<file path="src/rtl/pifo_io_port_mux.sv">
`default_nettype none
// ============================================================================
// Module   : pifo_io_port_mux
// Purpose  : Multi-port front end for the banked PIFO SRAM tree. Host ports
//            issue push/pop requests with valid/ready handshakes; each request
//            is steered to bank tree_id % LEVEL, queued per bank and issued to
//            the SRAM top as a registered one-cycle strobe. Pop results return
//            in order per bank, are tagged with {port, tree_id} and merged
//            round-robin onto a single registered response channel.
// Ports    : i_clk/i_rst        clock, synchronous active-high reset
//            i_req_*/o_req_ready host request channel (one lane per port)
//            o_push/o_pop/o_tree_id/o_push_data  per-bank issue strobes
//            i_task_fifo_full   per-bank issue stall
//            i_pop_valid/i_pop_data  per-bank pop results (all-ones = empty)
//            o_rsp_*            merged pop responses (no backpressure)
//            o_err              sticky protocol/overflow error
// Revision : 1.0 - initial release
// ============================================================================
module pifo_io_port_mux #(
    parameter int PTW      = 16,
    parameter int MTW      = 44,
    parameter int LEVEL    = 4,   // power of 2, >= 2
    parameter int TREE_NUM = 16,  // >= LEVEL
    parameter int NUM_PORT = 2,
    parameter int QDEPTH   = 4,   // power of 2, >= 2
    localparam int W       = MTW + PTW,
    localparam int TB      = $clog2(TREE_NUM),
    localparam int PB      = (NUM_PORT > 1) ? $clog2(NUM_PORT) : 1
) (
    input  logic                   i_clk,
    input  logic                   i_rst,
    input  logic [NUM_PORT-1:0]    i_req_valid,
    input  logic [NUM_PORT-1:0]    i_req_pop,
    input  logic [NUM_PORT*TB-1:0] i_req_tree_id,
    input  logic [NUM_PORT*W-1:0]  i_req_data,
    output logic [NUM_PORT-1:0]    o_req_ready,
    output logic [LEVEL-1:0]       o_push,
    output logic [LEVEL-1:0]       o_pop,
    output logic [LEVEL*TB-1:0]    o_tree_id,
    output logic [LEVEL*W-1:0]     o_push_data,
    input  logic [LEVEL-1:0]       i_task_fifo_full,
    input  logic [LEVEL-1:0]       i_pop_valid,
    input  logic [LEVEL*W-1:0]     i_pop_data,
    output logic                   o_rsp_valid,
    output logic [PB-1:0]          o_rsp_port,
    output logic [TB-1:0]          o_rsp_tree_id,
    output logic [W-1:0]           o_rsp_data,
    output logic                   o_rsp_empty,
    output logic                   o_err
);

    localparam int LB   = $clog2(LEVEL);
    localparam int QB   = $clog2(QDEPTH);
    localparam int TAGW = PB + TB;
    localparam int RSPW = PB + TB + W;
    localparam int QEW  = PB + 1 + TB + W;   // {port, pop, tree_id, data}

    localparam logic [QB:0] c_qdepth = (QB+1)'(QDEPTH);

    // Cross-bank signals
    logic [LEVEL-1:0]      w_acc;        // bank accepts its arbitration winner
    logic [LEVEL*PB-1:0]   w_win_flat;   // winning port per bank
    logic [LEVEL-1:0]      w_rf_nempty;  // response FIFO holds an entry
    logic [LEVEL*RSPW-1:0] w_rf_head;    // response FIFO heads
    logic [LEVEL-1:0]      w_rf_rd;      // one-hot response FIFO read grant
    logic [LEVEL-1:0]      w_bank_err;   // unsolicited result or overflow
    logic                  r_post_rst;   // high only in the cycle after reset

    // ------------------------------------------------------------------------
    // Per-bank request arbitration, request queue, issue, tags and responses
    // ------------------------------------------------------------------------
    for (genvar b = 0; b < LEVEL; b++) begin : g_bank
        logic [NUM_PORT-1:0] w_cand;
        logic                w_win_vld;
        logic [PB-1:0]       w_win;
        logic [PB-1:0]       r_rr;

        logic [QEW-1:0]      r_q [QDEPTH];
        logic [QB:0]         r_q_wp, r_q_rp;
        logic                w_q_full, w_q_empty;
        logic [QEW-1:0]      w_new, w_head;
        logic [PB-1:0]       w_h_port;
        logic                w_h_pop;
        logic [TB-1:0]       w_h_tree;
        logic [W-1:0]        w_h_data;
        logic                w_issue, w_pop_iss;
        logic [QB:0]         r_cred;

        logic [TAGW-1:0]     r_tag [QDEPTH];
        logic [QB:0]         r_t_wp, r_t_rp;
        logic                w_t_empty, w_ret, w_unsol;

        logic [RSPW-1:0]     r_rf [QDEPTH];
        logic [QB:0]         r_rf_wp, r_rf_rp;
        logic                w_rf_full, w_rf_empty, w_rf_wr, w_ovf;

        logic                r_push, r_pop;
        logic [TB-1:0]       r_tree;
        logic [W-1:0]        r_pdata;

        always_comb begin
            w_cand = '0;
            for (int p = 0; p < NUM_PORT; p++) begin
                w_cand[p] = i_req_valid[p] &&
                            (i_req_tree_id[p*TB +: LB] == LB'(b));
            end
        end

        // Round-robin: first candidate at or after the pointer wins
        always_comb begin
            w_win_vld = 1'b0;
            w_win     = '0;
            for (int k = 0; k < NUM_PORT; k++) begin
                if (!w_win_vld && w_cand[(int'(r_rr) + k) % NUM_PORT]) begin
                    w_win_vld = 1'b1;
                    w_win     = PB'((int'(r_rr) + k) % NUM_PORT);
                end
            end
        end

        assign w_q_empty = (r_q_wp == r_q_rp);
        assign w_q_full  = ((r_q_wp - r_q_rp) == c_qdepth);
        assign w_acc[b]  = w_win_vld && !w_q_full;
        assign w_win_flat[b*PB +: PB] = w_win;

        assign w_new = {w_win, i_req_pop[w_win],
                        i_req_tree_id[int'(w_win)*TB +: TB],
                        i_req_data[int'(w_win)*W +: W]};

        assign w_head   = r_q[r_q_rp[QB-1:0]];
        assign w_h_port = w_head[QEW-1 -: PB];
        assign w_h_pop  = w_head[TB+W];
        assign w_h_tree = w_head[W +: TB];
        assign w_h_data = w_head[W-1:0];

        // Pops need a credit so outstanding results always fit downstream
        assign w_issue   = !w_q_empty && !i_task_fifo_full[b] &&
                           (!w_h_pop || (r_cred != '0));
        assign w_pop_iss = w_issue && w_h_pop;

        assign w_t_empty = (r_t_wp == r_t_rp);
        assign w_ret     = i_pop_valid[b] && !w_t_empty && !r_post_rst;
        assign w_unsol   = i_pop_valid[b] &&  w_t_empty && !r_post_rst;

        assign w_rf_empty = (r_rf_wp == r_rf_rp);
        assign w_rf_full  = ((r_rf_wp - r_rf_rp) == c_qdepth);
        assign w_rf_wr    = w_ret && (!w_rf_full || w_rf_rd[b]);
        assign w_ovf      = w_ret &&   w_rf_full && !w_rf_rd[b];

        assign w_rf_nempty[b]             = !w_rf_empty;
        assign w_rf_head[b*RSPW +: RSPW]  = r_rf[r_rf_rp[QB-1:0]];
        assign w_bank_err[b]              = w_unsol || w_ovf;

        always_ff @(posedge i_clk) begin
            if (i_rst) begin
                r_rr    <= '0;
                r_q_wp  <= '0;
                r_q_rp  <= '0;
                r_t_wp  <= '0;
                r_t_rp  <= '0;
                r_rf_wp <= '0;
                r_rf_rp <= '0;
                r_cred  <= c_qdepth;
                r_push  <= 1'b0;
                r_pop   <= 1'b0;
                r_tree  <= '0;
                r_pdata <= '0;
            end else begin
                if (w_acc[b]) begin
                    r_q[r_q_wp[QB-1:0]] <= w_new;
                    r_q_wp <= r_q_wp + 1'b1;
                    r_rr   <= (int'(w_win) == NUM_PORT - 1) ? '0 : w_win + 1'b1;
                end
                if (w_issue) begin
                    r_q_rp <= r_q_rp + 1'b1;
                end

                r_push  <= w_issue && !w_h_pop;
                r_pop   <= w_pop_iss;
                r_tree  <= w_issue ? w_h_tree : '0;
                r_pdata <= (w_issue && !w_h_pop) ? w_h_data : '0;

                if (w_pop_iss) begin
                    r_tag[r_t_wp[QB-1:0]] <= {w_h_port, w_h_tree};
                    r_t_wp <= r_t_wp + 1'b1;
                end
                if (w_ret) begin
                    r_t_rp <= r_t_rp + 1'b1;
                end

                if (w_pop_iss && !w_ret) begin
                    r_cred <= r_cred - 1'b1;
                end else if (!w_pop_iss && w_ret) begin
                    r_cred <= r_cred + 1'b1;
                end

                if (w_rf_wr) begin
                    r_rf[r_rf_wp[QB-1:0]] <= {r_tag[r_t_rp[QB-1:0]], i_pop_data[b*W +: W]};
                    r_rf_wp <= r_rf_wp + 1'b1;
                end
                if (w_rf_rd[b]) begin
                    r_rf_rp <= r_rf_rp + 1'b1;
                end
            end
        end

        assign o_push[b]               = r_push;
        assign o_pop[b]                = r_pop;
        assign o_tree_id[b*TB +: TB]   = r_tree;
        assign o_push_data[b*W +: W]   = r_pdata;
    end

    // ------------------------------------------------------------------------
    // Request ready: a port is ready when its bank accepted it as the winner
    // ------------------------------------------------------------------------
    always_comb begin
        o_req_ready = '0;
        for (int b = 0; b < LEVEL; b++) begin
            for (int p = 0; p < NUM_PORT; p++) begin
                if (w_acc[b] && (int'(w_win_flat[b*PB +: PB]) == p)) begin
                    o_req_ready[p] = 1'b1;
                end
            end
        end
    end

    // ------------------------------------------------------------------------
    // Response merge: round-robin over non-empty bank response FIFOs
    // ------------------------------------------------------------------------
    logic [LB-1:0]   r_rsp_rr;
    logic [LB-1:0]   w_rsp_sel;
    logic            w_rsp_any;
    logic [RSPW-1:0] w_rsp_ent;

    always_comb begin
        w_rsp_any = 1'b0;
        w_rsp_sel = '0;
        for (int k = 0; k < LEVEL; k++) begin
            // LB-bit truncation wraps the index since LEVEL is a power of 2
            if (!w_rsp_any && w_rf_nempty[LB'(int'(r_rsp_rr) + k)]) begin
                w_rsp_any = 1'b1;
                w_rsp_sel = LB'(int'(r_rsp_rr) + k);
            end
        end
    end

    assign w_rf_rd   = w_rsp_any ? (LEVEL'(1) << w_rsp_sel) : '0;
    assign w_rsp_ent = w_rf_head[int'(w_rsp_sel)*RSPW +: RSPW];

    logic          r_rsp_valid;
    logic [PB-1:0] r_rsp_port;
    logic [TB-1:0] r_rsp_tree;
    logic [W-1:0]  r_rsp_data;
    logic          r_rsp_empty;
    logic          r_err;

    always_ff @(posedge i_clk) begin
        if (i_rst) begin
            r_rsp_rr    <= '0;
            r_rsp_valid <= 1'b0;
            r_rsp_port  <= '0;
            r_rsp_tree  <= '0;
            r_rsp_data  <= '0;
            r_rsp_empty <= 1'b0;
            r_err       <= 1'b0;
            r_post_rst  <= 1'b1;
        end else begin
            r_post_rst  <= 1'b0;
            r_err       <= r_err | (|w_bank_err);
            r_rsp_valid <= w_rsp_any;
            if (w_rsp_any) begin
                r_rsp_rr    <= w_rsp_sel + 1'b1;
                r_rsp_port  <= w_rsp_ent[RSPW-1 -: PB];
                r_rsp_tree  <= w_rsp_ent[W +: TB];
                r_rsp_data  <= w_rsp_ent[W-1:0];
                r_rsp_empty <= &w_rsp_ent[W-1:0];
            end else begin
                r_rsp_port  <= '0;
                r_rsp_tree  <= '0;
                r_rsp_data  <= '0;
                r_rsp_empty <= 1'b0;
            end
        end
    end

    assign o_rsp_valid   = r_rsp_valid;
    assign o_rsp_port    = r_rsp_port;
    assign o_rsp_tree_id = r_rsp_tree;
    assign o_rsp_data    = r_rsp_data;
    assign o_rsp_empty   = r_rsp_empty;
    assign o_err         = r_err;

endmodule
`default_nettype wire

</file>
<file path="config.mk">
export PLATFORM = asap7
export DESIGN_NAME = pifo_io_port_mux
export DESIGN_NICKNAME = d
export VERILOG_FILES = /design/src/rtl/pifo_io_port_mux.sv
export SDC_FILE = /design/constraint.sdc
export NUM_CORES = 2
export LEC_CHECK = 0
export BUFFER_PORTS_ARGS = -buffer_cell BUFx2_ASAP7_75t_R
export CORE_UTILIZATION = 55
export CORNER = BC
export CTS_CLUSTER_SIZE = 12
export DETAILED_ROUTE_END_ITERATION = 7
export PLACE_DENSITY = 0.81
export SYNTH_ARGS = -nofsm -noshare
export SYNTH_HDL_FRONTEND = slang
export SYNTH_SLANG_ARGS = --single-unit
</file>
<file path="constraint.sdc">
# times in ps, capacitances in fF
create_clock -name i_clk -period 560 [get_ports i_clk]
set_input_delay 84 -clock i_clk [delete_from_list [all_inputs] [get_ports i_clk]]
set_output_delay 84 -clock i_clk [all_outputs]
set_load 0.5 [all_outputs]
</file>
=== Yosys cells after proc, flatten, opt, wreduce, memory -nomap -nowiden ===
Memory sizes are Yosys's and may differ from the RTL's. A register that Yosys moved wholly into a read port is not among the register bits.
Cells that the tools add are included.

* Flip-flop bits (word level): 423
* RAM bits: 2176
* Input port bits: 382
* Output and inout bits: 334
* Logic and storage cells: 501
* Memories kept: 12

* $add $sub $neg: 52
* Multipliers: 5
* Magnitude comparators: 16
* Eq/ne operators: 26
* Shift-type cells: 10
* Muxes and demuxes: 146
* Bitwise logic cells: 18
* Reductions and logical operators: 160

{| class="wikitable"
|+ Memories
! name !! depth !! bits a word !! rd ports !! clocked after memory_dff !! wr ports !! line !! source
|-
| g_bank[0].r_q || 4 || 66 || 1 || 1 || 1 || 78 || <nowiki>logic [QEW-1:0] r_q [QDEPTH];</nowiki>
|-
| g_bank[1].r_q || 4 || 66 || 1 || 1 || 1 || 78 ||
|-
| g_bank[2].r_q || 4 || 66 || 1 || 1 || 1 || 78 ||
|-
| g_bank[3].r_q || 4 || 66 || 1 || 1 || 1 || 78 ||
|-
| g_bank[0].r_rf || 4 || 65 || 1 || 1 || 1 || 93 || <nowiki>logic [RSPW-1:0] r_rf [QDEPTH];</nowiki>
|-
| g_bank[1].r_rf || 4 || 65 || 1 || 1 || 1 || 93 ||
|-
| 6 more memories || -- || -- || -- || -- || -- || -- ||
|}

{| class="wikitable"
|+ Operators with widths
! kind !! count
|-
| 120-bit by 8-bit indexed part select with 60-bit output || 4
|-
| 260-bit by 10-bit indexed part select with 65-bit output || 1
|-
| 1-bit two-way mux || 105
|-
| 3-bit by 1-bit adder with 3-bit output, second input constant || 28
|-
| 1-bit logical AND || 79
|-
| 60-bit AND reduction || 1
|-
| 2-bit two-way mux || 28
|-
| 1-bit zero test || 48
|-
| 3-bit == test || 12
|-
| 8-bit by 4-bit indexed part select with 4-bit output || 4
|-
| 3-bit == test, second input constant || 8
|-
| 3-bit two-way mux || 8
|-
| 3-bit subtractor || 8
|-
| 1-bit by 4-bit multiplier with 5-bit output, second input constant || 4
|-
| 2-bit OR reduction || 9
|-
| 1-bit by 2-bit < comparator with 1-bit output, second input constant || 8
|-
| 2-bit by 4-bit < comparator with 1-bit output, second input constant || 4
|-
| 1-bit NOT || 13
|-
| 1-bit logical OR || 12
|-
| 2-bit by 3-bit < comparator with 1-bit output, second input constant || 4
|-
| 3-bit nonzero test || 4
|-
| 3-bit by 1-bit subtractor with 3-bit output, second input constant || 4
|-
| 2-bit by 7-bit multiplier with 9-bit output, second input constant || 1
|-
| 1-bit adder, second input constant || 8
|-
| other kinds (12) || 28
|}

=== Longest topological paths before layout ===
* Word-level depth: 22
* Gate-level depth with buffers: 14
* Depth with buffers taken out: 9

=== Worst setup path before layout ===
No wires, ideal clock.

* Kind: reg2reg
* Start: register g_bank[0].r_rf_wp[0]
* End: memory g_bank[0].r_rf[0][19] (netlist name)
* Setup time: 15.0 ps
* Arrival time: 312.9 ps
* Required time: 545.0 ps
* Path slack: 232.1 ps
* Cell stages (with the launch flop): 15
* Buffers on the path: 5
* Clock period less this slack: 327.9 ps
* Path through: DFFHQNx1 -> BUFx6f -> XOR2x2 -> NOR3x1 -> OA33x2 -> BUFx6f -> AO21x1 -> OA21x2 -> OR3x1 -> BUFx3 -> OR3x2 -> BUFx12f -> BUFx12f -> NAND2x1 -> OA21x2

* Cells in the longest elaborated chain, start to end: 22
* Elaborated cells between the ends (all ways): 38
* Classes of those cells: add/sub (1); eq/ne (2); shift (1); mux (24); reduce/logical (10)

{| class="wikitable"
|+ RTL lines
! element !! line !! source
|-
| start: declaration || 94 || <nowiki>logic [QB:0] r_rf_wp, r_rf_rp;</nowiki>
|-
| start signal: assignment || 199 || <nowiki>r_rf_wp <= r_rf_wp + 1'b1;</nowiki>
|-
| 3-bit == test || 145 || <nowiki>assign w_rf_empty = (r_rf_wp == r_rf_rp);</nowiki>
|-
| 1-bit zero test || 150 || <nowiki>assign w_rf_nempty[b] = !w_rf_empty;</nowiki>
|-
| 1-bit binary-select mux with 2-bit select || 240 || <nowiki>if (!w_rsp_any && w_rf_nempty[LB'(int'(r_rsp_rr) + k)]) begin</nowiki>
|-
| 1-bit two-way mux (implied by the code) (2 in a row) || 240 ||
|-
| 1-bit two-way mux || 240 ||
|-
| 1-bit zero test || 240 ||
|-
| 1-bit logical AND || 240 ||
|-
| 1-bit two-way mux || 240 ||
|-
| [... 5 more ...] || -- ||
|-
| 2-bit two-way mux || 240 ||
|-
| 1-bit by 2-bit << shifter with 4-bit output || 247 || <nowiki>assign w_rf_rd = w_rsp_any ? (LEVEL'(1) << w_rsp_sel) : '0;</nowiki>
|-
| 4-bit two-way mux || 247 ||
|-
| 1-bit logical OR || 147 || <nowiki>assign w_rf_wr = w_ret && (!w_rf_full || w_rf_rd[b]);</nowiki>
|-
| 1-bit logical AND || 147 ||
|-
| 1-bit two-way mux || 197 || <nowiki>if (w_rf_wr) begin</nowiki>
|-
| 1-bit two-way mux || 155 || <nowiki>if (i_rst) begin</nowiki>
|-
| 1-bit two-way mux (implied by the code) || 198 || <nowiki>r_rf[r_rf_wp[QB-1:0]] <= {r_tag[r_t_rp[QB-1:0]], i_pop_data[b*W +: W]};</nowiki>
|-
| end: declaration || 93 ||
|}

Several ways; a longest one is shown, not always the timed one. The select of a mux whose other input is x is not followed.

=== Final worst setup path ===
* Start: register g_bank[0].r_rf_wp[0]
* End: register r_rsp_empty, in the netlist o_rsp_empty

* Cells in the longest elaborated chain, start to end: 18
* Elaborated cells between the ends (all ways): 33
* Classes of those cells: mul (1); eq/ne (1); shift (1); mux (20); bitwise (1); reduce/logical (9)

{| class="wikitable"
|+ RTL lines
! element !! line !! source
|-
| 3-bit == test (*) || 145 ||
|-
| 1-bit zero test (*) || 150 ||
|-
| 1-bit binary-select mux with 2-bit select || 240 ||
|-
| 1-bit two-way mux (implied by the code) (2 in a row) || 240 ||
|-
| 1-bit two-way mux || 240 ||
|-
| 1-bit zero test || 240 ||
|-
| 1-bit logical AND || 240 ||
|-
| 1-bit two-way mux || 240 ||
|-
| 1-bit zero test || 240 ||
|-
| 1-bit logical AND || 240 ||
|-
| 1-bit two-way mux || 240 ||
|-
| 1-bit zero test || 240 ||
|-
| 1-bit logical AND || 240 ||
|-
| 2-bit two-way mux || 240 ||
|-
| 2-bit by 7-bit multiplier with 9-bit output || 248 || <nowiki>assign w_rsp_ent = w_rf_head[int'(w_rsp_sel)*RSPW +: RSPW];</nowiki>
|-
| 260-bit by 10-bit indexed part select with 65-bit output || 248 ||
|-
| 60-bit AND reduction || 276 || <nowiki>r_rsp_empty <= &w_rsp_ent[W-1:0];</nowiki>
|-
| end signal: assignment || 276 ||
|-
| end: declaration || 254 || <nowiki>logic r_rsp_empty;</nowiki>
|}

Every way passes the cells marked *; elsewhere a longest branch is shown, timed or not. The select of a mux whose other input is x is not followed.
A chain may end at the register's enable or synchronous reset.

==> flow_summary.ini <==
[logic_synthesis]
synth_seq_cells = 2623
synth_nets = 13825
ys_types = 46
seq_area_frac_synth_pct = 44.6
synth_area_um2 = 1720
yosysWarnings = 1
synth_cells = 13443
ys.flop_type = DFFHQNx1
async_reset_ff_share_pct = 0
syn_avg_cell_area_um2 = 0.128

[pwr]
peakVddDrop_mv = 8.73
p_leak_nw = 1290
p_per_area_nw_per_um2 = 15000
finalPower_mw = 28.4

[clock_network]
clkTransAtPathRegs_ps = 11
post-cts-setup-buffers = 0
clk_latency_ps = 108
clockBufferDepth = 4
cts.hold.buffers_added = 637
cts_tree = done
h-tree-depth = 4
cts_sinks = 2623
root_buffer = BUFx16f
post_cts_resized = 0
cts_buffers = 240

[route]
first_pass_iters = 5
wl_um = 43300
avgViaCountPerCell = 8.03
drt_iter0_markers = 3122
vias = 119454
drtAntennaViolNets = 0
wl_per_cell_um = 2.91
drc = 0

[timing]
hold_ws_ps = 17.4
tightestPinTransition_ps = 437
final.setup.tns_ps = 0
rsz0062_at_grt = no
clock_skew_ps = 15.6
post-route-period-util_pct = 83.5
hold_viol = 0
maxSlewViolCount = 113
fmaxAchievable_mhz = 2140
slew_headroom_pct = -36.6
min_period_ps = 468
setup_violations = 0

[layout]
n_antenna_cell = 0
nNetsFinal = 14565
postLayoutCoreUtil_pct = 60.9
syn_to_final_growth_pct = 10.1
final_cells = 14882
drive_gt1_share_pct = 37.2

[die]
design.core.area_um2 = 3100
ios = 716
die_area_um2 = 3350
initial_utilization_pct = 55.3
core.rowCount = 206
fp.dieH_um = 57.9
die_width_um = 57.9

[setup_path]
arrival_ps = 557
path_class = reg -> reg
worstPathMaxFanout = 104
critPathRequiredTime_ps = 650
cp-end-kind = flip-flop
start_kind = flip-flop

[placed_design]
place_congestion = 0.634
port_buffers = 715
dp_cells = 13922
dp_hpwl_um = 28700

[global_route]
track_usage_pct = 14.9
overflow = 0
grt_pass1_wl_um = 62300
grt_max_degree = 116
grt_pass1_vias = 103442

[status]
violations = slew limit
status = finished, violations left

[min_path]
min_path_type = in -> reg

[flow_run]
drv_cap = 0
## per-layer routing
metal  global-route usage [%]  routed length (µm)  up-vias
M1                          -                   -    45356
M2                       31.7               13500    64546
M3                       31.4               21500     8462
M4                       5.61                6400     1044
M5                       3.85                1770       44
M6                          0                  53        2
M7                          0                   3        -
## where the power goes
part	total, mW	leakage, nW	internal [mW]	switching (mW)
logic	9.11	784	4.80	4.32
registers	10.6	388	9.54	1.06
clock network	8.71	114	5.84	2.87
## flip-flops by register name (all words and copies together), names as in the netlist, 16 cells and up, named ones only
name            flops
g_bank.r_tree      16
g_bank.r_rf      1040
g_bank.r_pdata    240
o_rsp_data         60
g_bank.r_q       1056
g_bank.r_tag       80
## cells by family after synthesis
kind of cell / after synthesis / share of synthesized area, %
AOI/OAI and AO/OA: 4281 / 25.9
and+or+nand+nor: 3990 / 20.6
DFF: 2623 / 44.6
buffers and inverters: 2471 / 8.21
xor gates and xnor gates: 78 / 0.732
## critical path, cell delays in order (launching register included)
cell and delay (ps):
DFFHQNx1 65, XOR2x2 41, NOR3x1 17, OA33x2 36
NAND2x2 30, BUFx6f 33, AO21x1 37, AOI22x1 16
OR4x1 34, OR4x1 30, NOR3x1 10
## cell usage in the layout (no fill, tap or decap), types with 240 or more instances in the layout
cell,n
AND2x2,762
NAND2x1,2014
OA211x2,998
OA21x2,1396
INVx1,1443
BUFx2,1420
AND3x1,240
AO21x1,1423
DFFHQNx1,2615
NOR2x1,660
## synthesized netlist by cell type (3+ instances only)
library cell	n	area, µm²
AND2x2	762	66.7
AND3x1	249	21.8
AND4x1	4	0.408
AND5x1	4	0.467
AO211x2	24	5.60
AO21x1	1427	125
AO21x2	40	4.08
AO221x1	38	5.54
AO22x1	11	1.44
AOI211x1	42	7.35
AOI21x1	205	23.9
AOI22x1	32	4.67
BUFx12f	5	1.31
BUFx2	948	69.1
BUFx3	51	4.46
BUFx4f	6	0.700
BUFx6f	13	1.90
DFFHQNx1	2623	765
INVx1	1446	63.2
NAND2x1	2019	177
NAND3x1	5	0.802
NOR2x1	660	57.7
NOR3x1	37	5.93
OA211x2	998	116
OA21x2	1396	142
OA22x2	3	0.437
OAI21x1	57	6.65
OAI22x1	5	0.729
OR2x2	116	10.1
OR3x1	104	9.10
OR4x1	20	2.04
OR5x1	3	0.350
XNOR2x2	45	7.22
XOR2x2	30	4.81
## final timing paths
kind,end,slack [ps],startpoint,cells past startpoint
worst min register to register,g_bank[2].r_q[0][61],34,g_bank[2].r_q[0][61],1
worst max-delay path,o_rsp_empty,92,g_bank[0].r_rf_wp[0],10
worst min-delay path,g_bank[3].r_q[0][1],17,i_req_data[1],3
worst max register to register,o_rsp_empty,92,g_bank[0].r_rf_wp[0],10
## layout make-up
type                       count  area [µm²]
sequential                  2623         765
clock inverter                11        4.39
inverter                    1446        63.3
fill                       14956        1210
clock buffer                 310         108
tap                          620        18.1
multi-input combinational   8349         812
timing repair buffer        1523         117
## per-stage QoR
stage                     area, µm²  setup slack (ps)
after floorplan                1720               232
after global placement         1730               130
after detailed placement       1730               123
after CTS                      1890               124
after global routing           1890              93.7
final                          1890              92.3
Note: power is estimated with default switching activity, not from simulation.
